[src/rtl/ir_cmd_pkg.sv]
// Shared opcodes, remote key codes and scheduler FSM states for the IR command path.
package ir_cmd_pkg;

  localparam logic [2:0] OP_NOP  = 3'd0;
  localparam logic [2:0] OP_SHR  = 3'd1;
  localparam logic [2:0] OP_SHL  = 3'd2;
  localparam logic [2:0] OP_INV  = 3'd3;
  localparam logic [2:0] OP_SWAP = 3'd4;

  localparam logic [7:0] KEY_SHR  = 8'h1B;
  localparam logic [7:0] KEY_SHL  = 8'h1F;
  localparam logic [7:0] KEY_INV  = 8'h1E;
  localparam logic [7:0] KEY_SWAP = 8'h0C;

  typedef enum logic [1:0] {
    IDLE  = 2'd0,
    ISSUE = 2'd1,
    GAP   = 2'd2
  } state_t;

  // Unmapped keys return OP_NOP so the caller can ignore them without flagging an error.
  function automatic logic [2:0] map_key(input logic [7:0] key);
    case (key)
      KEY_SHR:  map_key = OP_SHR;
      KEY_SHL:  map_key = OP_SHL;
      KEY_INV:  map_key = OP_INV;
      KEY_SWAP: map_key = OP_SWAP;
      default:  map_key = OP_NOP;
    endcase
  endfunction

endpackage

[src/rtl/ir_cmd_scheduler_if.sv]
// Decoder-side frame input, executor-side opcode handshake and scheduler status.
interface ir_cmd_scheduler_if #(
  parameter int DEPTH = 4
);
  logic                    ir_ready;
  logic [31:0]             ir_data;
  logic                    op_valid;
  logic [2:0]              op_code;
  logic                    op_ready;
  logic [$clog2(DEPTH):0]  fifo_level;
  logic [7:0]              drop_count;
  logic                    err_pulse;

  modport master (
    input  ir_ready, ir_data, op_ready,
    output op_valid, op_code, fifo_level, drop_count, err_pulse
  );

  modport slave (
    output ir_ready, ir_data, op_ready,
    input  op_valid, op_code, fifo_level, drop_count, err_pulse
  );
endinterface

[src/rtl/ir_cmd_fifo.sv]
// Small synchronous opcode FIFO; a push into a full FIFO is taken when a pop happens the same cycle.
module ir_cmd_fifo #(
  parameter int DEPTH = 4,
  parameter int WIDTH = 3
) (
  input  logic                   clk,
  input  logic                   rst,
  input  logic                   push,
  input  logic [WIDTH-1:0]       din,
  input  logic                   pop,
  output logic [WIDTH-1:0]       dout,
  output logic                   full,
  output logic                   empty,
  output logic [$clog2(DEPTH):0] level
);

  localparam int AW = $clog2(DEPTH);
  localparam logic [AW:0] FULL_LVL = (AW+1)'(DEPTH);

  logic [WIDTH-1:0] mem [DEPTH];
  logic [AW-1:0]    wr_ptr;
  logic [AW-1:0]    rd_ptr;
  logic [AW:0]      count;
  logic             do_push;
  logic             do_pop;

  assign empty   = (count == '0);
  assign full    = (count == FULL_LVL);
  assign do_pop  = pop & ~empty;
  assign do_push = push & (~full | do_pop);
  assign dout    = mem[rd_ptr];
  assign level   = count;

  always_ff @(posedge clk) begin
    if (rst) begin
      wr_ptr <= '0;
      rd_ptr <= '0;
      count  <= '0;
    end else begin
      if (do_push) wr_ptr <= wr_ptr + 1'b1;
      if (do_pop)  rd_ptr <= rd_ptr + 1'b1;
      case ({do_push, do_pop})
        2'b10:   count <= count + 1'b1;
        2'b01:   count <= count - 1'b1;
        default: count <= count;
      endcase
    end
  end

  // Storage carries no reset; occupancy is tracked by count alone.
  always_ff @(posedge clk) begin
    if (do_push) mem[wr_ptr] <= din;
  end

endmodule

[src/rtl/ir_cmd_scheduler.sv]
// Validates IR frames, maps keys to LED opcodes, queues them and issues one at a time with a guard gap.
module ir_cmd_scheduler
  import ir_cmd_pkg::*;
#(
  parameter int         DEPTH      = 4,
  parameter int         GAP_CYCLES = 1000,
  parameter bit         ADDR_CHECK = 1'b0,
  parameter logic [7:0] ADDR       = 8'h00
) (
  input  logic clk,
  input  logic rst,
  ir_cmd_scheduler_if.master bus
);

  localparam int LVL_W = $clog2(DEPTH) + 1;
  localparam int CNT_W = (GAP_CYCLES > 1) ? $clog2(GAP_CYCLES + 1) : 1;
  localparam logic [CNT_W-1:0] GAP_LOAD = CNT_W'(GAP_CYCLES);

  logic             ready_d;
  logic             frame_edge;
  logic             frame_ok;
  logic [2:0]       frame_op;
  logic             push;
  logic             pop;
  logic             drop;
  logic             unused_mid_bits;

  logic [2:0]       fifo_dout;
  logic             fifo_full;
  logic             fifo_empty;
  logic [LVL_W-1:0] fifo_level;

  state_t           state, state_n;
  logic             op_valid_q, op_valid_n;
  logic [2:0]       op_code_q, op_code_n;
  logic [CNT_W-1:0] cnt, cnt_n;
  logic [7:0]       drop_count_q;
  logic             err_pulse_q;

  // Frame stage: one evaluation per rising edge of the ready level.
  assign frame_edge      = bus.ir_ready & ~ready_d;
  assign frame_ok        = (bus.ir_data[31:24] == ~bus.ir_data[23:16]) &&
                           (!ADDR_CHECK || (bus.ir_data[7:0] == ADDR));
  assign frame_op        = map_key(bus.ir_data[23:16]);
  assign push            = frame_edge & frame_ok & (frame_op != OP_NOP);
  assign drop            = push & fifo_full & ~pop;
  assign unused_mid_bits = ^bus.ir_data[15:8];

  always_ff @(posedge clk) begin
    if (rst) begin
      ready_d      <= 1'b0;
      err_pulse_q  <= 1'b0;
      drop_count_q <= 8'd0;
    end else begin
      ready_d     <= bus.ir_ready;
      err_pulse_q <= frame_edge & ~frame_ok;
      if (drop && (drop_count_q != 8'hFF)) drop_count_q <= drop_count_q + 8'd1;
    end
  end

  ir_cmd_fifo #(
    .DEPTH (DEPTH),
    .WIDTH (3)
  ) u_fifo (
    .clk   (clk),
    .rst   (rst),
    .push  (push),
    .din   (frame_op),
    .pop   (pop),
    .dout  (fifo_dout),
    .full  (fifo_full),
    .empty (fifo_empty),
    .level (fifo_level)
  );

  // Issue stage: pop into the output register, hold until accepted, then enforce the gap.
  always_comb begin
    state_n    = state;
    op_valid_n = op_valid_q;
    op_code_n  = op_code_q;
    cnt_n      = cnt;
    pop        = 1'b0;
    case (state)
      IDLE: begin
        if (!fifo_empty) begin
          pop        = 1'b1;
          op_valid_n = 1'b1;
          op_code_n  = fifo_dout;
          state_n    = ISSUE;
        end
      end
      ISSUE: begin
        if (op_valid_q && bus.op_ready) begin
          op_valid_n = 1'b0;
          if (GAP_CYCLES == 0) begin
            state_n = IDLE;
          end else begin
            state_n = GAP;
            cnt_n   = GAP_LOAD;
          end
        end
      end
      GAP: begin
        cnt_n = cnt - 1'b1;
        // Leaving as the count steps down to 1 puts the next rise GAP_CYCLES+1 after the handshake.
        if (int'(cnt) <= 2) state_n = IDLE;
      end
      default: state_n = IDLE;
    endcase
  end

  always_ff @(posedge clk) begin
    if (rst) begin
      state      <= IDLE;
      op_valid_q <= 1'b0;
      op_code_q  <= OP_NOP;
      cnt        <= '0;
    end else begin
      state      <= state_n;
      op_valid_q <= op_valid_n;
      op_code_q  <= op_code_n;
      cnt        <= cnt_n;
    end
  end

  assign bus.op_valid   = op_valid_q;
  assign bus.op_code    = op_code_q;
  assign bus.fifo_level = fifo_level;
  assign bus.drop_count = drop_count_q;
  assign bus.err_pulse  = err_pulse_q;

endmodule

[src/flat_wrapper.sv]
// flat-port wrapper written by rule: the top's interface ports become plain ports
module ir_cmd_scheduler_flat import ir_cmd_pkg::*;
#(
  parameter int         DEPTH      = 4,
  parameter int         GAP_CYCLES = 1000,
  parameter bit         ADDR_CHECK = 1'b0,
  parameter logic [7:0] ADDR       = 8'h00
)
  (clk, rst, bus_ir_ready, bus_ir_data, bus_op_ready, bus_op_valid, bus_op_code, bus_fifo_level, bus_drop_count, bus_err_pulse);
  ir_cmd_scheduler_if #(.DEPTH(DEPTH)) bus_i ();
  input  logic clk;
  input  logic rst;
  input wire logic [$bits(bus_i.ir_ready)-1:0] bus_ir_ready;
  input wire logic [$bits(bus_i.ir_data)-1:0] bus_ir_data;
  input wire logic [$bits(bus_i.op_ready)-1:0] bus_op_ready;
  output wire logic [$bits(bus_i.op_valid)-1:0] bus_op_valid;
  output wire logic [$bits(bus_i.op_code)-1:0] bus_op_code;
  output wire logic [$bits(bus_i.fifo_level)-1:0] bus_fifo_level;
  output wire logic [$bits(bus_i.drop_count)-1:0] bus_drop_count;
  output wire logic [$bits(bus_i.err_pulse)-1:0] bus_err_pulse;
  assign bus_i.ir_ready = bus_ir_ready;
  assign bus_i.ir_data = bus_ir_data;
  assign bus_i.op_ready = bus_op_ready;
  assign bus_op_valid = bus_i.op_valid;
  assign bus_op_code = bus_i.op_code;
  assign bus_fifo_level = bus_i.fifo_level;
  assign bus_drop_count = bus_i.drop_count;
  assign bus_err_pulse = bus_i.err_pulse;
  ir_cmd_scheduler #(.DEPTH(DEPTH), .GAP_CYCLES(GAP_CYCLES), .ADDR_CHECK(ADDR_CHECK), .ADDR(ADDR)) u_core (.clk(clk), .rst(rst), .bus(bus_i));
endmodule
[config.mk]
export PLATFORM = ihp-sg13g2
export DESIGN_NAME = ir_cmd_scheduler_flat
export DESIGN_NICKNAME = d
export VERILOG_FILES = /design/src/rtl/ir_cmd_pkg.sv /design/src/rtl/ir_cmd_scheduler_if.sv /design/src/rtl/ir_cmd_fifo.sv /design/src/rtl/ir_cmd_scheduler.sv /design/src/flat_wrapper.sv
export SDC_FILE = /design/constraint.sdc
export NUM_CORES = 1
export LEC_CHECK = 0
export ABC_AREA = 0
export BUFFER_PORTS_ARGS = -buffer_cell sg13g2_buf_2
export CAP_MARGIN = 40
export CORE_MARGIN = 22
export CORE_UTILIZATION = 50
export DETAILED_ROUTE_END_ITERATION = 8
export GPL_TIMING_DRIVEN = 1
export PLACE_DENSITY = 0.74
export SYNTH_ARGS = -nofsm -noshare
export SYNTH_HDL_FRONTEND = slang
export SYNTH_HIERARCHICAL = 1
export SYNTH_SLANG_ARGS = --single-unit
[constraint.sdc]
create_clock -name clk -period 2.7 [get_ports clk]
set_clock_uncertainty 0.05 [all_clocks]
set_input_delay 0.27 -clock clk [delete_from_list [all_inputs] [get_ports clk]]
set_output_delay 0.27 -clock clk [all_outputs]
set_load 0.05 [all_outputs]
[ihp-sg13g2_excerpts/config.mk]
# Excerpt of ihp-sg13g2/config.mk
# The design's config.mk overrides what is set with ?=.
export DONT_USE_CELLS += \
sg13g2_lgcp_1 \
sg13g2_sighold \
sg13g2_slgcp_1 \
sg13g2_dfrbp_2
export CORE_MARGIN ?= 17.5
export PLACE_DENSITY ?= 0.65
export MIN_ROUTING_LAYER    ?= Metal2
export MAX_ROUTING_LAYER    ?= Metal5
[ihp-sg13g2_excerpts/tech.lef]
# Excerpt of ihp-sg13g2/lef/sg13g2_tech.lef
LAYER Metal2
  TYPE ROUTING ;
  DIRECTION VERTICAL ;
  PITCH 0.48 ;
  WIDTH 0.20 ;
END Metal2
LAYER Metal3
  TYPE ROUTING ;
  DIRECTION HORIZONTAL ;
  PITCH 0.42 ;
  WIDTH 0.20 ;
END Metal3
LAYER Metal4
  TYPE ROUTING ;
  DIRECTION VERTICAL ;
  PITCH 0.48 ;
  WIDTH 0.20 ;
END Metal4
LAYER Metal5
  TYPE ROUTING ;
  DIRECTION HORIZONTAL ;
  PITCH 0.42 ;
  WIDTH 0.20 ;
END Metal5
# Excerpt of ihp-sg13g2/lef/sg13g2_stdcell.lef
SITE CoreSite
  CLASS CORE ;
  SIZE 0.48 BY 3.78 ;
END CoreSite
[ihp-sg13g2_excerpts/setRC.tcl]
# Excerpt of ihp-sg13g2/setRC.tcl
# Resistance in kohm and capacitance in pF, per um of wire. Final timing uses extracted values instead.
set_layer_rc -layer Metal2 -resistance 2.53519E-03 -capacitance 1.69121E-04
set_layer_rc -layer Metal3 -resistance 1.54329E-03 -capacitance 1.82832E-04
set_layer_rc -layer Metal4 -resistance 6.31424E-04 -capacitance 1.66454E-04
set_layer_rc -layer Metal5 -resistance 6.84051E-04 -capacitance 8.57431E-05
set_wire_rc -signal -resistance 2.07259E-03 -capacitance 1.73072E-04
set_wire_rc -clock -resistance 2.48603E-03 -capacitance 1.44812E-04
[ihp-sg13g2_excerpts/cells.lib]
/* Excerpt of the cell library that the flow read, with its values unchanged. It holds, for a
   selection of cell families, the type with the most instances after synthesis of run 1. It also
   covers part of the worst setup path after layout of run 1. Some of that path's arcs have their
   delay table, in full. Of an arc's conditions, only those that set its delay on the path are kept.
   Everything else is left out. */
/* ihp-sg13g2/lib/sg13g2_stdcell_typ_1p20V_25C.lib */
library (sg13g2_stdcell_typ_1p20V_25C) {
  delay_model : table_lookup;
  capacitive_load_unit (1,pf);
  leakage_power_unit : "1pW";
  time_unit : "1ns";
  voltage_unit : "1V";
  nom_temperature : 25;
  nom_voltage : 1.2;
  operating_conditions (sg13g2_stdcell_typ_1p20V_25C) {
    process : 1;
    temperature : 25;
    voltage : 1.2;
  }
  lu_table_template (TIMING_DELAY_7x7ds1) {
    variable_1 : input_net_transition;
    variable_2 : total_output_net_capacitance;
  }
  cell (sg13g2_a21oi_1) {
    area : 9.072;
    cell_leakage_power : 114.477;
    pin (Y) {
      direction : "output";
      function : "!((A1*A2)+B1)";
    }
    pin (A1) {
      direction : "input";
      capacitance : 0.00301392;
      rise_capacitance : 0.00298592;
      fall_capacitance : 0.00304192;
    }
    pin (A2) {
      direction : "input";
      capacitance : 0.00304949;
      rise_capacitance : 0.00309582;
      fall_capacitance : 0.00300316;
    }
    pin (B1) {
      direction : "input";
      capacitance : 0.00287829;
      rise_capacitance : 0.0029488;
      fall_capacitance : 0.00280779;
    }
  }
  cell (sg13g2_dfrbpq_1) {
    area : 48.9888;
    cell_leakage_power : 510.516;
    pin (Q) {
      direction : "output";
      function : "IQ";
    }
    pin (CLK) {
      direction : "input";
      capacitance : 0.00276968;
      rise_capacitance : 0.00296935;
      fall_capacitance : 0.00253673;
    }
    pin (D) {
      direction : "input";
      capacitance : 0.00141962;
      rise_capacitance : 0.00140953;
      fall_capacitance : 0.00142972;
    }
    pin (RESET_B) {
      direction : "input";
      capacitance : 0.00508666;
      rise_capacitance : 0.00509659;
      fall_capacitance : 0.00507838;
    }
    ff (IQ,IQN) {
      clear : "RESET_B'";
      clocked_on : "CLK";
      next_state : "D";
    }
  }
  cell (sg13g2_mux2_1) {
    area : 18.144;
    cell_leakage_power : 246.339;
    pin (X) {
      direction : "output";
      function : "(!S*A0)+(S*A1)";
      timing () {
        related_pin : "S";
        timing_sense : negative_unate;
        timing_type : combinational;
        when : "(A0 * !A1)";
        cell_fall (TIMING_DELAY_7x7ds1) {
          index_1 ("0.0186, 0.0966, 0.174, 0.3294, 0.6408, 1.263, 2.5074");
          index_2 ("0.001, 0.0234, 0.039, 0.0648, 0.108, 0.18, 0.3");
          values ( \
            "0.138607, 0.204684, 0.240811, 0.299048, 0.395457, 0.555442, 0.821987", \
            "0.171992, 0.237997, 0.274246, 0.332492, 0.428918, 0.58914, 0.855724", \
            "0.193266, 0.259153, 0.295551, 0.353757, 0.450214, 0.610351, 0.876965", \
            "0.223782, 0.289763, 0.326061, 0.384371, 0.480781, 0.640974, 0.90745", \
            "0.268417, 0.334422, 0.370815, 0.429111, 0.525507, 0.685743, 0.952196", \
            "0.330238, 0.396961, 0.433315, 0.491585, 0.588106, 0.748273, 1.01484", \
            "0.412935, 0.481315, 0.517845, 0.576458, 0.672935, 0.833431, 1.0999" \
          );
        }
      }
    }
    pin (A0) {
      direction : "input";
      capacitance : 0.00278055;
      rise_capacitance : 0.00282301;
      fall_capacitance : 0.00273808;
    }
    pin (A1) {
      direction : "input";
      capacitance : 0.00288461;
      rise_capacitance : 0.0029269;
      fall_capacitance : 0.00284232;
    }
    pin (S) {
      direction : "input";
      capacitance : 0.00505031;
      rise_capacitance : 0.00509659;
      fall_capacitance : 0.00500403;
    }
  }
  cell (sg13g2_nand2_1) {
    area : 7.2576;
    pin (Y) {
      direction : "output";
      function : "!(A*B)";
      timing () {
        related_pin : "B";
        timing_sense : negative_unate;
        timing_type : combinational;
        cell_fall (TIMING_DELAY_7x7ds1) {
          index_1 ("0.0186, 0.0966, 0.174, 0.3294, 0.6408, 1.263, 2.5074");
          index_2 ("0.001, 0.0234, 0.039, 0.0648, 0.108, 0.18, 0.3");
          values ( \
            "0.0350609, 0.128175, 0.191859, 0.297118, 0.473446, 0.766725, 1.25585", \
            "0.0596944, 0.16506, 0.229528, 0.335047, 0.5114, 0.805367, 1.2942", \
            "0.0739712, 0.196359, 0.264002, 0.370969, 0.547623, 0.84148, 1.33094", \
            "0.0923331, 0.247586, 0.323694, 0.43819, 0.618674, 0.913244, 1.40263", \
            "0.116725, 0.327295, 0.421046, 0.55329, 0.750662, 1.05624, 1.54838", \
            "0.151386, 0.445147, 0.56843, 0.735453, 0.970356, 1.31214, 1.83084", \
            "0.202186, 0.606791, 0.781096, 1.00635, 1.30755, 1.72415, 2.31785" \
          );
        }
      }
    }
    pin (A) {
      direction : "input";
      capacitance : 0.00288593;
      rise_capacitance : 0.00292764;
      fall_capacitance : 0.00284422;
    }
    pin (B) {
      direction : "input";
      capacitance : 0.00297812;
      rise_capacitance : 0.00309603;
      fall_capacitance : 0.0028602;
    }
  }
  cell (sg13g2_nor2_1) {
    area : 7.2576;
    cell_leakage_power : 82.9235;
    pin (Y) {
      direction : "output";
      function : "!(A+B)";
    }
    pin (A) {
      direction : "input";
      capacitance : 0.00304068;
      rise_capacitance : 0.00301218;
      fall_capacitance : 0.00306918;
    }
    pin (B) {
      direction : "input";
      capacitance : 0.00291906;
      rise_capacitance : 0.00299277;
      fall_capacitance : 0.00284534;
    }
  }
  cell (sg13g2_nor4_2) {
    area : 21.7728;
    pin (Y) {
      direction : "output";
      function : "!(A+B+C+D)";
      timing () {
        related_pin : "C";
        timing_sense : negative_unate;
        timing_type : combinational;
        cell_rise (TIMING_DELAY_7x7ds1) {
          index_1 ("0.0186, 0.0966, 0.174, 0.3294, 0.6408, 1.263, 2.5074");
          index_2 ("0.001, 0.0468, 0.078, 0.1296, 0.216, 0.36, 0.6");
          values ( \
            "0.0914896, 0.366506, 0.550948, 0.855455, 1.36546, 2.2153, 3.6316", \
            "0.115165, 0.392629, 0.577629, 0.883228, 1.39341, 2.24354, 3.6603", \
            "0.13108, 0.416917, 0.602156, 0.908036, 1.41844, 2.26848, 3.6865", \
            "0.153907, 0.466131, 0.653109, 0.959166, 1.47017, 2.32141, 3.73868", \
            "0.184139, 0.555214, 0.753106, 1.06475, 1.57717, 2.42881, 3.84633", \
            "0.230443, 0.693614, 0.92144, 1.25852, 1.78741, 2.64101, 4.05772", \
            "0.308915, 0.898428, 1.17894, 1.57503, 2.16212, 3.05847, 4.48963" \
          );
        }
      }
    }
    pin (A) {
      direction : "input";
      capacitance : 0.00575888;
      rise_capacitance : 0.00569235;
      fall_capacitance : 0.0058254;
    }
    pin (B) {
      direction : "input";
      capacitance : 0.00571716;
      rise_capacitance : 0.00569981;
      fall_capacitance : 0.0057345;
    }
    pin (C) {
      direction : "input";
      capacitance : 0.00567206;
      rise_capacitance : 0.00570015;
      fall_capacitance : 0.00564397;
    }
    pin (D) {
      direction : "input";
      capacitance : 0.00553397;
      rise_capacitance : 0.00571868;
      fall_capacitance : 0.00534926;
    }
  }
  cell (sg13g2_xnor2_1) {
    area : 14.5152;
    cell_leakage_power : 194.767;
    pin (Y) {
      direction : "output";
      function : "!(A^B)";
    }
    pin (A) {
      direction : "input";
      capacitance : 0.00562179;
      rise_capacitance : 0.00565498;
      fall_capacitance : 0.0055886;
    }
    pin (B) {
      direction : "input";
      capacitance : 0.00508831;
      rise_capacitance : 0.00510961;
      fall_capacitance : 0.00506701;
    }
  }
}
[Word-level counts from Yosys, hierarchy flattened]
Memory sizes are Yosys's and may differ from the RTL's. A register that Yosys moved wholly into a read port is not among the register bits.
Cells that the tools add are included.
Storage, ports and cells
  memories: 1
  bits in writable memories: 12
  bits of input ports: 36
  word-level logic and storage cells: 73
  register bits after elaboration: 30
  output and inout port bits: 16
Memories
  u_core.u_fifo.mem: depth 4, width 3, read ports 1, clocked after memory_dff 1, wr ports 1, RTL line ir_cmd_fifo.sv:20  | logic [WIDTH-1:0] mem [DEPTH];
Operators by class
  bitwise operators: 15
  order comparisons: 1
  multiplexer cells: 15
  reductions and logical operators: 12
  equal/unequal tests: 14
  add/subtract/negate cells: 6
Operator list (count)
  8-bit by 5-bit == test with 1-bit output, second input constant: 3
  10-bit one-hot mux with 2 select lines: 1
  3-bit one-hot mux with 4 select lines: 1
  10-bit by 2-bit <= comparator with 1-bit output, second input constant: 1
  10-bit two-way mux: 1
  10-bit by 1-bit subtractor with 10-bit output, second input constant: 1
  8-bit by 1-bit adder with 8-bit output, second input constant: 1
  1-bit bitwise AND: 8
  8-bit by 4-bit == test with 1-bit output, second input constant: 1
  8-bit == test: 1
  8-bit inequality test, second input constant: 1
  8-bit inverter: 1
  1-bit two-way mux: 6
  2-bit two-way mux: 3
  2-bit one-hot mux with 3 select lines: 1
  3-bit one-hot mux with 2 select lines: 1
  3-bit AND reduction: 2
  2-bit nonzero test: 3
  1-bit inverter: 5
  2-bit by 1-bit adder with 2-bit output, second input constant: 2
  2-bit by 1-bit == test with 1-bit output, second input constant: 2
  2-bit == test, second input constant: 2
  2-bit by 1-bit inequality test with 1-bit output, second input constant: 2
  2-bit AND reduction: 2
  10 further kinds: 11

[Longest topological paths before layout]
Gate-level depths: netlist of run 1.
  depth after elaboration: 8
  mapped depth: 8
  depth with buffers taken out: 8

[By module]
Netlist of run 1, hierarchy kept.
By module, submodules not included
  ir_cmd_scheduler: cells an instance 165, sequential area each 1273.7 µm², instances 1, area each 2719.8 µm²
  ir_cmd_fifo: cells an instance 84, sequential area each 1028.8 µm², instances 1, area each 1888.8 µm²

[Least setup slack after synthesis of run 1]
No wires, ideal clock.
  path kind: input to register
  from: input port bus_ir_data[30]
  to: memory u_core.u_fifo.mem[1][0]
  arrival: 1462 ps
  setup slack: 1066 ps
  library setup time: 122 ps
  stages on the path: 8
  required time: 2528 ps
  buffers on the path: 0
  cell sequence: xnor2_1 nor4_2 nand2_1 nor3_1 nand2_1 a21oi_1 and2_1 mux2_1
On the way
  cells in the longest elaborated chain, start to end: 6
RTL lines
  from (decl): RTL line flat_wrapper.sv:14  | input wire logic [$bits(bus_i.ir_data)-1:0] bus_ir_data;
  8-bit == test: RTL line ir_cmd_scheduler.sv:42  | assign frame_ok = (bus.ir_data[31:24] == ~bus.ir_data[23:16]) &&
  1-bit bitwise AND (2 in a row): RTL line ir_cmd_scheduler.sv:45  | assign push = frame_edge & frame_ok & (frame_op != OP_NOP);
  net u_core.push: RTL line ir_cmd_scheduler.sv:23  | logic push;
  1-bit bitwise AND: RTL line ir_cmd_fifo.sv:30  | assign do_push = push & (~full | do_pop);
  1-bit two-way mux: RTL line ir_cmd_fifo.sv:52  | if (do_push) mem[wr_ptr] <= din;
  1-bit two-way mux (not written as such): RTL line ir_cmd_fifo.sv:52
  to (decl): RTL line ir_cmd_fifo.sv:20
The timed path passes the listed nets, and every way through them passes these cells.

[Worst setup path after layout of run 1]
  from: input port bus_ir_data[16]
  to: memory u_core.u_fifo.mem[0][0]
On the way
  cells in the longest elaborated chain, start to end: 7
  elaborated cells between the ends (all ways): 13
  those cells by class: eq/ne: 5; mux: 3; bitwise: 4; reduce/logical: 1
RTL lines
  8-bit by 4-bit == test with 1-bit output, or another cell as far along: RTL line ir_cmd_pkg.sv:23  | case (key)
  3-bit one-hot mux with 4 select lines / 8-bit == test (equally long branches): RTL line ir_cmd_pkg.sv:23, ir_cmd_scheduler.sv:42
  3-bit nonzero test / 1-bit bitwise AND (equally long branches): RTL line ir_cmd_scheduler.sv:45
  1-bit bitwise AND (*): RTL line ir_cmd_scheduler.sv:45
  net u_core.push: RTL line ir_cmd_scheduler.sv:23
  1-bit bitwise AND (*): RTL line ir_cmd_fifo.sv:30
  1-bit two-way mux (*): RTL line ir_cmd_fifo.sv:52
  1-bit two-way mux (not written as such) (*): RTL line ir_cmd_fifo.sv:52
Mark *: on every way through the listed nets, which the timed path passes. The rest lies on a longest branch.

[Use of the excerpt's cells after synthesis of run 1]
Cells by type
  dfrbpq_1: count 47, area 2302.5 µm²
  a21oi_1: count 24, area 217.7 µm²
  nor2_1: count 21, area 152.4 µm²
  mux2_1: count 19, area 344.7 µm²
  xnor2_1: count 16, area 232.2 µm²
  nand2_1: count 16, area 116.1 µm²
  nor4_2: count 2, area 43.5 µm²
  types not in the excerpt (29): count 104, area 1199.3 µm²
  all cells: count 249, area 4608.5 µm²

[Cell delays on the worst setup path of the routed design of run 1]
Loads are pin plus wire capacitance. Wire resistance can move a delay away from a plain table lookup.
Start of the path
  path kind: input to register
  input arrival: 0.2700 ns
Arcs
  buf_2: timing arc A->X, edges fall->fall, input wire delay 0.0001 ns, slew at the input 0.0001 ns, fanout 4, load 0.0243 pF, arc delay 0.0835 ns, output arrival 0.3536 ns
  xnor2_1: timing arc A->Y, edges fall->fall, input wire delay 0.0003 ns, slew at the input 0.0485 ns, fanout 1, load 0.0104 pF, arc delay 0.1253 ns, output arrival 0.4792 ns
  nor4_2: timing arc C->Y, edges fall->rise, input wire delay 0.0001 ns, slew at the input 0.0797 ns, fanout 3, load 0.0148 pF, arc delay 0.1931 ns, output arrival 0.6724 ns
  nand2_1: timing arc B->Y, edges rise->fall, input wire delay 0.0003 ns, slew at the input 0.1806 ns, fanout 3, load 0.0126 pF, arc delay 0.1387 ns, output arrival 0.8114 ns
  nor3_1: timing arc B->Y, edges fall->rise, input wire delay 0.0001 ns, slew at the input 0.1019 ns, fanout 7, load 0.0407 pF, arc delay 0.4515 ns, output arrival 1.2630 ns
  o21ai_1: timing arc B1->Y, edges rise->fall, input wire delay 0.0012 ns, slew at the input 0.5258 ns, fanout 3, load 0.0207 pF, arc delay 0.2722 ns, output arrival 1.5364 ns
  nor3_2: timing arc C->Y, edges fall->rise, input wire delay 0.0004 ns, slew at the input 0.2377 ns, fanout 3, load 0.0257 pF, arc delay 0.2239 ns, output arrival 1.7606 ns
  mux2_1: timing arc S->X, edges rise->fall, input wire delay 0.0008 ns, slew at the input 0.2133 ns, fanout 1, load 0.0044 pF, arc delay 0.2110 ns, output arrival 1.9723 ns
At the end point
  arrival: 1.9723 ns
  required time: 2.7663 ns
  setup slack: 0.7940 ns

==> results of run 1 <==
[cell usage in the layout (no fill, tap or decap)]
master / netlist / layout
a21o_1: 1 / 1
a21oi_1: 24 / 24
a21oi_2: 1 / 1
a221oi_1: 1 / 1
a22oi_1: 1 / 1
and2_1: 8 / 8
and4_1: 2 / 2
and4_2: 1 / 1
buf_1: 4 / 11
buf_2: 0 / 35
buf_4: 0 / 9
dfrbpq_1: 47 / 47
inv_1: 3 / 4
mux2_1: 19 / 19
mux4_1: 3 / 3
nand2_1: 16 / 16
nand2b_1: 7 / 7
nand2b_2: 2 / 2
nand3_1: 8 / 8
nand3b_1: 4 / 4
nand4_1: 2 / 2
nor2_1: 21 / 21
nor2b_1: 13 / 13
nor2b_2: 1 / 1
nor3_1: 10 / 10
nor3_2: 3 / 3
nor4_1: 8 / 8
nor4_2: 2 / 2
o21ai_1: 5 / 5
or2_1: 5 / 5
or3_1: 1 / 1
or3_2: 1 / 1
or4_1: 2 / 2
tiehi: 2 / 47
xnor2_1: 16 / 16
xor2_1: 3 / 3
[power by group through the flow]
stage               Sequential [mW]  Combinational, mW  Clock [mW]
detailed placement            0.953             0.0446           0
CTS                           0.940             0.0447       0.279
finish                        0.941             0.0456       0.269
global route                  0.939             0.0507       0.301
floorplan                     0.954             0.0253           0
global placement              0.953             0.0434           0
[metal layers]
metal   GRT usage (%)  wire length [um]  vias to the layer above
Metal1              -                 -                     1062
Metal2           15.3              4350                      828
Metal3           7.50              2970                       14
Metal4              0                79                        0
Metal5              0                 0                        -
[area by class of cell]
type | count | area (um2) | share of cell area, %
Clock buffer | 9 | 131 | 2.43
Clock inverter | 1 | 5.44 | 0.101
Inverter | 3 | 16.3 | 0.304
Multi-Input combinational cell | 191 | 2180 | 40.5
Sequential cell | 47 | 2300 | 42.9
Tie cell | 47 | 341 | 6.35
Timing Repair Buffer | 46 | 397 | 7.40
[kinds of logic after synthesis]
| group | synth area share (%) |
|---|---|
| compound gates | 6.85 |
| xor+xnor | 5.98 |
| buf+inv | 2.48 |
| flops | 50.0 |
| mux | 9.96 |
| other cells | 0.315 |
| simple gates | 24.4 |
[final timing paths]
path / from / endpoint / cells after the start
setup / recovery: bus_ir_data[16] / u_core/u_fifo/mem[0][0] / 8
hold / removal: bus_ir_ready / u_core/ready_d / 3
setup reg to reg: u_core/u_fifo/level[2] / u_core/u_fifo/mem[2][0] / 7
hold reg to reg: u_core/ready_d / u_core/bus.err_pulse / 1
[cells in the mapped netlist (all sizes together), types with 8 or more instances]
master and n:
nor3 13, xnor2 16, nor4 10, nand3 8, and2 8, nand2b 9, nor2b 14, a21oi 25
nor2 21, mux2 19, nand2 16, dfrbpq 47
[critical path: cells and delay by family]
family	cells	cell delay (ps)
AO/OA/AOI/OAI	1	270
AND/OR/NAND/NOR	4	1000
multiplexers	1	210
XOR/XNOR	1	130
buffers and inverters	1	80
[registers in the layout, summed over array words and instances (netlist names), named ones only]
register               flops
u_core/u_fifo/wr_ptr       2
u_core/state               2
u_core/bus.op_code         3
u_core/bus.op_valid        1
u_core/u_fifo/mem         12
u_core/u_fifo/rd_ptr       2
u_core/ready_d             1
u_core/bus.drop_count      8
u_core/cnt                10
u_core/u_fifo/level        3
u_core/bus.err_pulse       1
==> summary.md, run 1 <==
| Metric | Value |
|---|---|
| Max-slew headroom | 79.0% |
| CTS tree | done |
| Die Height | 140 um |
| Internal | ~1.1 mW |
| Clock Path Buffers | 2 |
| Initial Utilization | roughly 50% |
| Switching share of power | approximately 14% |
| DR vias | 1904 |
| CP max stage delay | between 400 and 500 ps |
| Synth Instances | 249 |
| Final hold vios | 0 |
| Port bufs | 35 |
| Cell Chain, Critical Path | buf_2 > xnor2_1 > nor4_2 > nand2_1 > nor3_1 > o21ai_1 > nor3_2 > mux2_1 |
| Number of antenna-violating nets in the routed design | 0 |
| Max Fclk | 0.525 GHz |
| TritonCTS Buffers | 9 |
| Synth unique cells | 36 |
| Grt ovf | 0 |
| GPL Wtd Cong | 0.511 |
| Area grow syn2layout | 16.5% |
| Setup_tns | 0 ps |
| Wire per inst | approximately 22 um |
| Post-CTS sizing | 0 |
| Die Wd | 140 um |
| Dpl hpwl | 5900 um |
| Cell Area, Synth | 0.00461 mm2 |
| CP arrival | 1970 ps |
| Total number of yosys warnings | 5 |
| Overall power | 1.26 mW |
| Antenna violations before repair | 0 |
| Placed insts | 334 |
| Vias in the first global route | 1942 |
| Setup ws final | 794 ps |
| Final setup fails | 0 |
| R2r setup slk | roughly 1100 ps |
| I/O pins | 52 |
| Largest net degree at the start of global routing | 9 |
| Worst VDD drop | 3.07 mV |
| Htree depth | 3 |
| P_sw | 0.174 mW |
| Worst path slowest cell | nor3_1 |
| First-pass DRT Iterations | 4 |
| Yosys reg bits | 47 |
| 1st-iter DRT viols | between 100 and 150 |
| Clock root buffer master | buf_4 |
| Diodes inserted | 0 |
| Tcrit/Tclk final | 70.6% |
| Primary FF master, synth | dfrbpq_1 |
| Post-synthesis sequential area ratio | 50.0% |
| Clock-pin slew on the worst setup and hold paths | approximately 50 ps |
| Worst setup path category | in2reg |
| Max-fanout violation count | 0 |
| Global Route Usage Sum | under 10% |
| Via density | 5.53 |
| Mapped Avg Cell Area | 18.5 um2 |
| First-pass GRT wire length | roughly 12000 um |
| Comb power frac | 3.6% |
| Max cap viols | 0 |
| Post-CTS Hold Fix Bufs | 0 |
| Share of the synthesized area in the top cell type | 50.0% |
| Synth area leader | dfrbpq_1 |
| Hold WC Path Type | in2reg |
| Final instance area | between 0.005 and 0.006 mm2 |
| Worst slew pin tran | 526 ps |
| Die Area | 0.0196 mm2 |
| Power Density | approximately 230 mW/mm2 |
| Fin. max-slew vios | 0 |
| DR DRC count | 0 |
| Status | finished, final reports clean |
| Top area cells in the synthesized netlist | dfrbpq_1 50%, mux2_1 7.5%, xnor2_1 5.0% |
| Clk sink count | 47 |
| Worst-skew pair later-pin latency | between 200 and 250 ps |
| Fin crit period | 1910 ps |
| Final core area utilization | 59.5% |
| Final WL | between 7000 and 8000 um |
| RSZ-0062 raised after global routing | false |
| Fraction of layout cells with a size suffix above 1 | 16.0% |
| Fillers | 471 |
| Pre-CTS setup slack | approximately 560 ps |
| Leakage power | 252 nW |
| Worst hold slack | 158 ps |
| CP startpoint kind | primary input |
| DP Area | 0.00523 mm2 |
| Non-Filler Instances | roughly 340 |
| Crit. End Element | register |
| Worst path required time | 2770 ps |
| Row count | 25 |
| Clk pwr share | 21.4% |
| Total core area | 0.00903 mm2 |
| Setup Fix Bufs, Post-CTS | 0 |
| Tapcells | 0 |
| Critical-path maximum fanout | 7 |
| Sequential power share | 74.9% |
| Final nets | 381 |
Power figures use the tool's default switching activity.
==> run 2: changes to the inputs <==
- PLACE_DENSITY: 0.74 -> 0.77
- clock period: 2.7 -> 1.53 ns (I/O delays scaled with it)
==> summary.md, run 2 (synthesis results as in run 1) <==
| Metric | Value |
|---|---|
| Global Route Usage Sum | 5.71% (was 5.45%) |
| DP Area | 0.00540 mm2 (was 0.00523 mm2) |
| Initial Utilization | 51.1% (unchanged) |
| Setup ws final | 129 ps (was 794 ps) |
| Vias in the first global route | 1994 (was 1942) |
| Via density | 5.37 (was 5.53) |
| I/O pins | 52 (unchanged) |
| Dpl hpwl | 6070 um (was 5900 um) |
| Worst VDD drop | 3.27 mV (was 3.07 mV) |
| Power Density | 410 mW/mm2 (was 234 mW/mm2) |
| Max FFs per register | 12 (unchanged) |
| Pre-CTS setup slack | -98.5 ps (was 562 ps) |
| Die Height | 140 um (unchanged) |
| Placed insts | 356 (was 334) |
| Clock Path Buffers | 2 (unchanged) |
| Grt ovf | 0 (unchanged) |
| Max-slew headroom | 86.2% (was 79.0%) |
| Worst path required time | 1600 ps (was 2770 ps) |
| Area grow syn2layout | 21.6% (was 16.5%) |
| Grt peak-use layer | Metal2 (unchanged) |
| Metal3 GRT Util | 7.60% (was 7.50%) |
| 1st-iter DRT viols | 154 (was 127) |
| Non-Filler Instances | 375 (was 344) |
| Final setup fails | 0 (unchanged) |
| Clock root buffer master | buf_4 (unchanged) |
| CP startpoint kind | register (was primary input) |
| Fillers | 496 (was 471) |
| Die Area | 0.0196 mm2 (unchanged) |
| Metal2 usage | 16.4% (was 15.3%) |
| Final instance area | 0.00560 mm2 (was 0.00537 mm2) |
| DR vias | 2013 (was 1904) |
| Fin crit period | 1400 ps |
| Worst setup path category | reg2reg (was in2reg) |
| Max Fclk | about 0.7 GHz |
| Die Wd | 140 um (unchanged) |
| Top reg by flops | u_core/u_fifo/mem (unchanged) |
| Number of antenna-violating nets in the routed design | 0 (unchanged) |
| Most frequent cells in the layout | 47 x tiehi, 44 x dfrbpq_1, 41 x buf_1 (was 47 x dfrbpq_1, 47 x tiehi, 35 x buf_2) |
| Antenna violations before repair | 0 (unchanged) |
| Tapcells | 0 (unchanged) |
| Hold WC Path Type | in2reg (unchanged) |
| Final hold vios | 0 (unchanged) |
| Fin. max-slew vios | 0 (unchanged) |
| CTS tree | done (unchanged) |
| Largest net degree at the start of global routing | 9 (unchanged) |
| Port bufs | 35 (unchanged) |
| DR DRC count | 0 (unchanged) |
| Max-fanout violation count | 0 (unchanged) |
| Crit. End Element | register (unchanged) |
| GPL Wtd Cong | 0.520 (was 0.511) |
| Row count | 25 (unchanged) |
| Total core area | 0.00903 mm2 (unchanged) |
| Most common cell after layout, fill and taps aside | tiehi |
| Fraction of layout cells with a size suffix above 1 | 15.7% (was 16.0%) |
| Diodes inserted | 0 (unchanged) |
| Htree depth | 3 (unchanged) |
| CP arrival | 1470 ps (was 1970 ps) |
| Max cap viols | 0 (unchanged) |
| Tcrit/Tclk final | 91.6% |
| Worst hold slack | 52.1 ps (was 158 ps) |
| Worst-skew pair later-pin latency | 240 ps (was 230 ps) |
| First-pass GRT wire length | 12300 um (was 11700 um) |
| Final nets | 406 (was 381) |
| Worst slew pin tran | 345 ps (was 526 ps) |
| Clock-pin slew on the worst setup and hold paths | 50 ps (about the same) |
| Clk sink count | 47 (unchanged) |
| RSZ-0062 raised after global routing | false (unchanged) |
| Status | finished, final reports clean (unchanged) |
| Wire per inst | 20.6 um (was 21.5 um) |
| First-pass DRT Iterations | 4 (unchanged) |
| Leakage power | 231 nW (was 252 nW) |
| TritonCTS Buffers | 9 (unchanged) |
| Critical-path maximum fanout | 8 (was 7) |
| GR Util Metal4 | 0% (unchanged) |
| Final WL | 7730 um (was 7400 um) |
-- run 2: cell types whose count changed in the layout (fill, tap and decap cells not counted) --
cell	delta
dfrbpq_1	-3
dfrbpq_2	+3
buf_1	+30
buf_2	+1
-- run 2: through the flow --
stage | util, % | TNS [ps] | total power, mW
after detailed placement | 59.8 | -622 | 1.77
after floorplan | - | 0 | 1.73
final | 62.1 | 0 | 2.30
after CTS | 61.8 | 0 | 2.31
after global routing | 62.1 | 0 | 2.36
after global placement | 59.8 | -97.4 | 1.77
-- run 2: worst max-delay path: stages (launching register included) --
cell and delay, ps:
dfrbpq_2 240, nor3_1 80, nor3_2 190, buf_1 140, nor2_1 50, a21oi_1 160
and2_1 190, mux2_1 190
-- run 2: where the power goes --
group | switching [mW] | total, mW | internal, mW
Combinational | 0.0524 | 0.0889 | 0.0364
Clock | 0.286 | 0.548 | 0.262
Sequential | 0.000892 | 1.66 | 1.66
Total | 0.339 | 2.30 | 1.96
-- run 2: cell type report --
class | count | area [um2] | share of cell area (%)
Sequential cell | 47 | 2310 | 41.2
Multi-Input combinational cell | 191 | 2180 | 38.9
Timing Repair Buffer | 71 | 581 | 10.4
Tie cell | 47 | 341 | 6.09
Clock buffer | 15 | 174 | 3.11
Inverter | 3 | 16.3 | 0.291
Clock inverter | 1 | 5.44 | 0.0972
-- run 2: layer usage --
metal	wire length, um	up-vias	part of all wire, %
Metal5	0	-	0
Metal4	144	0	1.9
Metal2	4620	864	60
Metal3	2970	34	38
Metal1	-	1115	-
-- run 2: timing repair --
item,in CTS,in global routing
resized for setup,0,0
setup endpoints to repair,0,6
hold endpoints to repair,0,0
setup buffers,0,3
hold buffers,0,0
-- run 2: path summary, 6_finish.rpt --
kind              slack, ps  cells after the start                      end              startpoint
setup / recovery        130                      7  u_core/u_fifo/mem[1][1]  u_core/u_fifo/level[2]
setup reg to reg        130                      7  u_core/u_fifo/mem[1][1]  u_core/u_fifo/level[2]
hold reg to reg         240                      1     u_core/bus.err_pulse          u_core/ready_d
hold / removal           50                      3           u_core/ready_d            bus_ir_ready
==> run 3: changes to the inputs <==
- CORE_UTILIZATION: 50 -> 33
- PLACE_DENSITY: 0.77 -> unset
==> summary.md, run 3 (synthesis results as in run 1) <==
| Metric | Value |
|---|---|
| Worst slew pin tran | 375 ps (was 345 ps) |
| Number of antenna-violating nets in the routed design | 0 (unchanged) |
| Area grow syn2layout | 21.8% (was 21.6%) |
| Grt ovf | 0 (unchanged) |
| Worst hold slack | 58.3 ps (was 52.1 ps) |
| Top reg by flops | u_core/u_fifo/mem (unchanged) |
| R2r setup slk | 170 ps (was 130 ps) |
| Leakage power | 533 nW (was 231 nW) |
| Critical-path maximum fanout | 5 (was 8) |
| Row count | 31 (was 25) |
| Max FFs per register | 12 (unchanged) |
| CP max stage delay | 190 ps (was 240 ps) |
| I/O pins | 52 (unchanged) |
| Setup Fix Bufs, Post-CTS | 0 (unchanged) |
| Fin crit period | 1390 ps (was 1400 ps) |
| Status | finished, final reports clean (unchanged) |
| R2R cell count | 7 (unchanged) |
| Most frequent cells in the layout | 47 x tiehi, 44 x dfrbpq_1, 37 x buf_1, 37 x buf_2, 24 x a21oi_1 (was 47 x tiehi, 44 x dfrbpq_1, 41 x buf_1) |
| Worst-skew pair later-pin latency | 230 ps (was 240 ps) |
| Fraction of layout cells with a size suffix above 1 | 16.6% (was 15.7%) |
| Largest net degree at the start of global routing | 9 (unchanged) |
| Power Density | 409 mW/mm2 (was 410 mW/mm2) |
| GPL Wtd Cong | 0.503 (was 0.520) |
| Max-slew headroom | 85.0% (was 86.2%) |
| TritonCTS Buffers | 9 (unchanged) |
| Post-CTS sizing | 0 (unchanged) |
| CP top delay family | simple AND/OR/NAND/NOR gates (unchanged) |
| Clock root buffer master | buf_4 (unchanged) |
| CP arrival | 1450 ps (was 1470 ps) |
| Setup_tns | 0 ps (unchanged) |
| Max-fanout violation count | 0 (unchanged) |
| 1st-iter DRT viols | 97 (was 154) |
| Hold depth | 3 (unchanged) |
| RSZ-0062 raised after global routing | false (unchanged) |
| Die Area | 0.0263 mm2 (was 0.0196 mm2) |
| Fillers | 869 (was 496) |
| Die Height | 162 um (was 140 um) |
| Clock Path Buffers | 2 (unchanged) |
| Initial Utilization | 33.3% (was 51.1%) |
| DR vias | 2049 (was 2013) |
| Crit. End Element | register (unchanged) |
| Cell Chain, Critical Path | buf_2 > buf_1 > or2_1 > nor2_1 > nand3b_1 > nor3_1 > buf_2 > buf_8 > nor2b_1 > buf_1 > nand2_1 > nand3_1 > a21oi_1 (was nor3_1 > nor3_2 > buf_1 > nor2_1 > a21oi_1 > and2_1 > mux2_1) |
| Fin. max-slew vios | 0 (unchanged) |
| Most common cell after layout, fill and taps aside | tiehi (unchanged) |
| Setup ws final | 140 ps (was 129 ps) |
| Tcrit/Tclk final | 90.9% (was 91.6%) |
| Max Fclk | 0.719 GHz (was 0.714 GHz) |
| Diodes inserted | 0 (unchanged) |
| Wire per inst | 22.1 um (was 20.6 um) |
| Final WL | 8260 um (was 7730 um) |
| CP Buf/Inv Count | 5 (was 1) |
| Final hold vios | 0 (unchanged) |
| Worst setup path category | in2reg (was reg2reg) |
| Tapcells | 0 (unchanged) |
| Reg2reg start | u_core/u_fifo/level[0] (was u_core/u_fifo/level[2]) |
| First-pass GRT wire length | 13200 um (was 12300 um) |
| Total core area | 0.0138 mm2 (was 0.00903 mm2) |
| Worst path slowest cell | nor2b_1 (was dfrbpq_2) |
| Final setup fails | 0 (unchanged) |
| Worst Hold Launch | bus_ir_ready (unchanged) |
| DP Area | 0.00543 mm2 (was 0.00540 mm2) |
| CTS tree | done (unchanged) |
| Dpl hpwl | 6660 um (was 6070 um) |
| Die Wd | 162 um (was 140 um) |
| Pre-CTS setup slack | -108 ps (was -98.5 ps) |
| Final nets | 404 (was 406) |
| Clk sink count | 47 (unchanged) |
| Antenna violations before repair | 0 (unchanged) |
| CP startpoint kind | primary input (was register) |
| Multi-input gate area | 0.00218 mm2 (about the same) |
| Vias in the first global route | 2161 (was 1994) |
| Hold WC Path Type | in2reg (unchanged) |
| Final instance area | 0.00561 mm2 (was 0.00560 mm2) |
| Global Route Usage Sum | 4.47% (was 5.71%) |
| Worst VDD drop | 7.63 mV (was 3.27 mV) |
| Port bufs | 35 (unchanged) |
| Post-CTS Hold Fix Bufs | 0 (unchanged) |
| DR DRC count | 0 (unchanged) |
| Worst path required time | 1590 ps (was 1600 ps) |
| WHS Endpoint | u_core/ready_d (unchanged) |
| Max cap viols | 0 (unchanged) |
| FF-to-FF End | u_core/bus.drop_count[2] (was u_core/u_fifo/mem[1][1]) |
| Clock-pin slew on the worst setup and hold paths | 50 ps (about the same) |
| Critical path origin | bus_ir_data[22] (was u_core/u_fifo/level[2]) |
| Register area | 0.00231 mm2 (unchanged) |
| Htree depth | 3 (unchanged) |
| First-pass DRT Iterations | 4 (unchanged) |
| Via density | 5.49 (was 5.37) |
run 3: per-stage QoR:
step | instances | total power [mW] | util (%)
after CTS | 373 | 2.32 | 40.5
after detailed placement | 357 | 1.77 | 39.2
after floorplan | 294 | 1.73 | -
final | 373 | 2.30 | 40.6
after global placement | 357 | 1.77 | 39.2
after global routing | 373 | 2.37 | 40.6
run 3: per-layer routing:
metal   global-route usage (%)  routed length [um]  vias up
Metal5                       0                   0        -
Metal3                    7.17                3620       28
Metal2                    11.1                4490      909
Metal4                  0.0524                 144        0
Metal1                       -                   -     1112
run 3: layout make-up:
cell class              count  area share, %
inverters                   3          0.291
clock inverters             1         0.0970
clock buffers              15           3.10
tie cells                  47           6.08
repair buffers             69           10.4
flip-flops and latches     47           41.1
multi-input cells         191           38.9
run 3: how the worst max path moves through the flow:
stage                                     to  cells past startpoint
floorplan            u_core/u_fifo/mem[1][0]                      8
global placement     u_core/u_fifo/mem[3][1]                     10
detailed placement    u_core/u_fifo/level[1]                     12
CTS                 u_core/bus.drop_count[2]                      6
global route          u_core/u_fifo/level[1]                     12
finish                u_core/u_fifo/level[1]                     13
run 3: power breakdown:
| part | switching, mW | internal [mW] |
|---|---|---|
| combinational | 0.0559 | 0.0368 |
| sequential | 0.000803 | 1.66 |
| clock | 0.281 | 0.262 |
run 3: worst min-delay path, cell delays in order:
cell and delay [ps]:
buf_2 70, inv_1 50, nor2_1 40
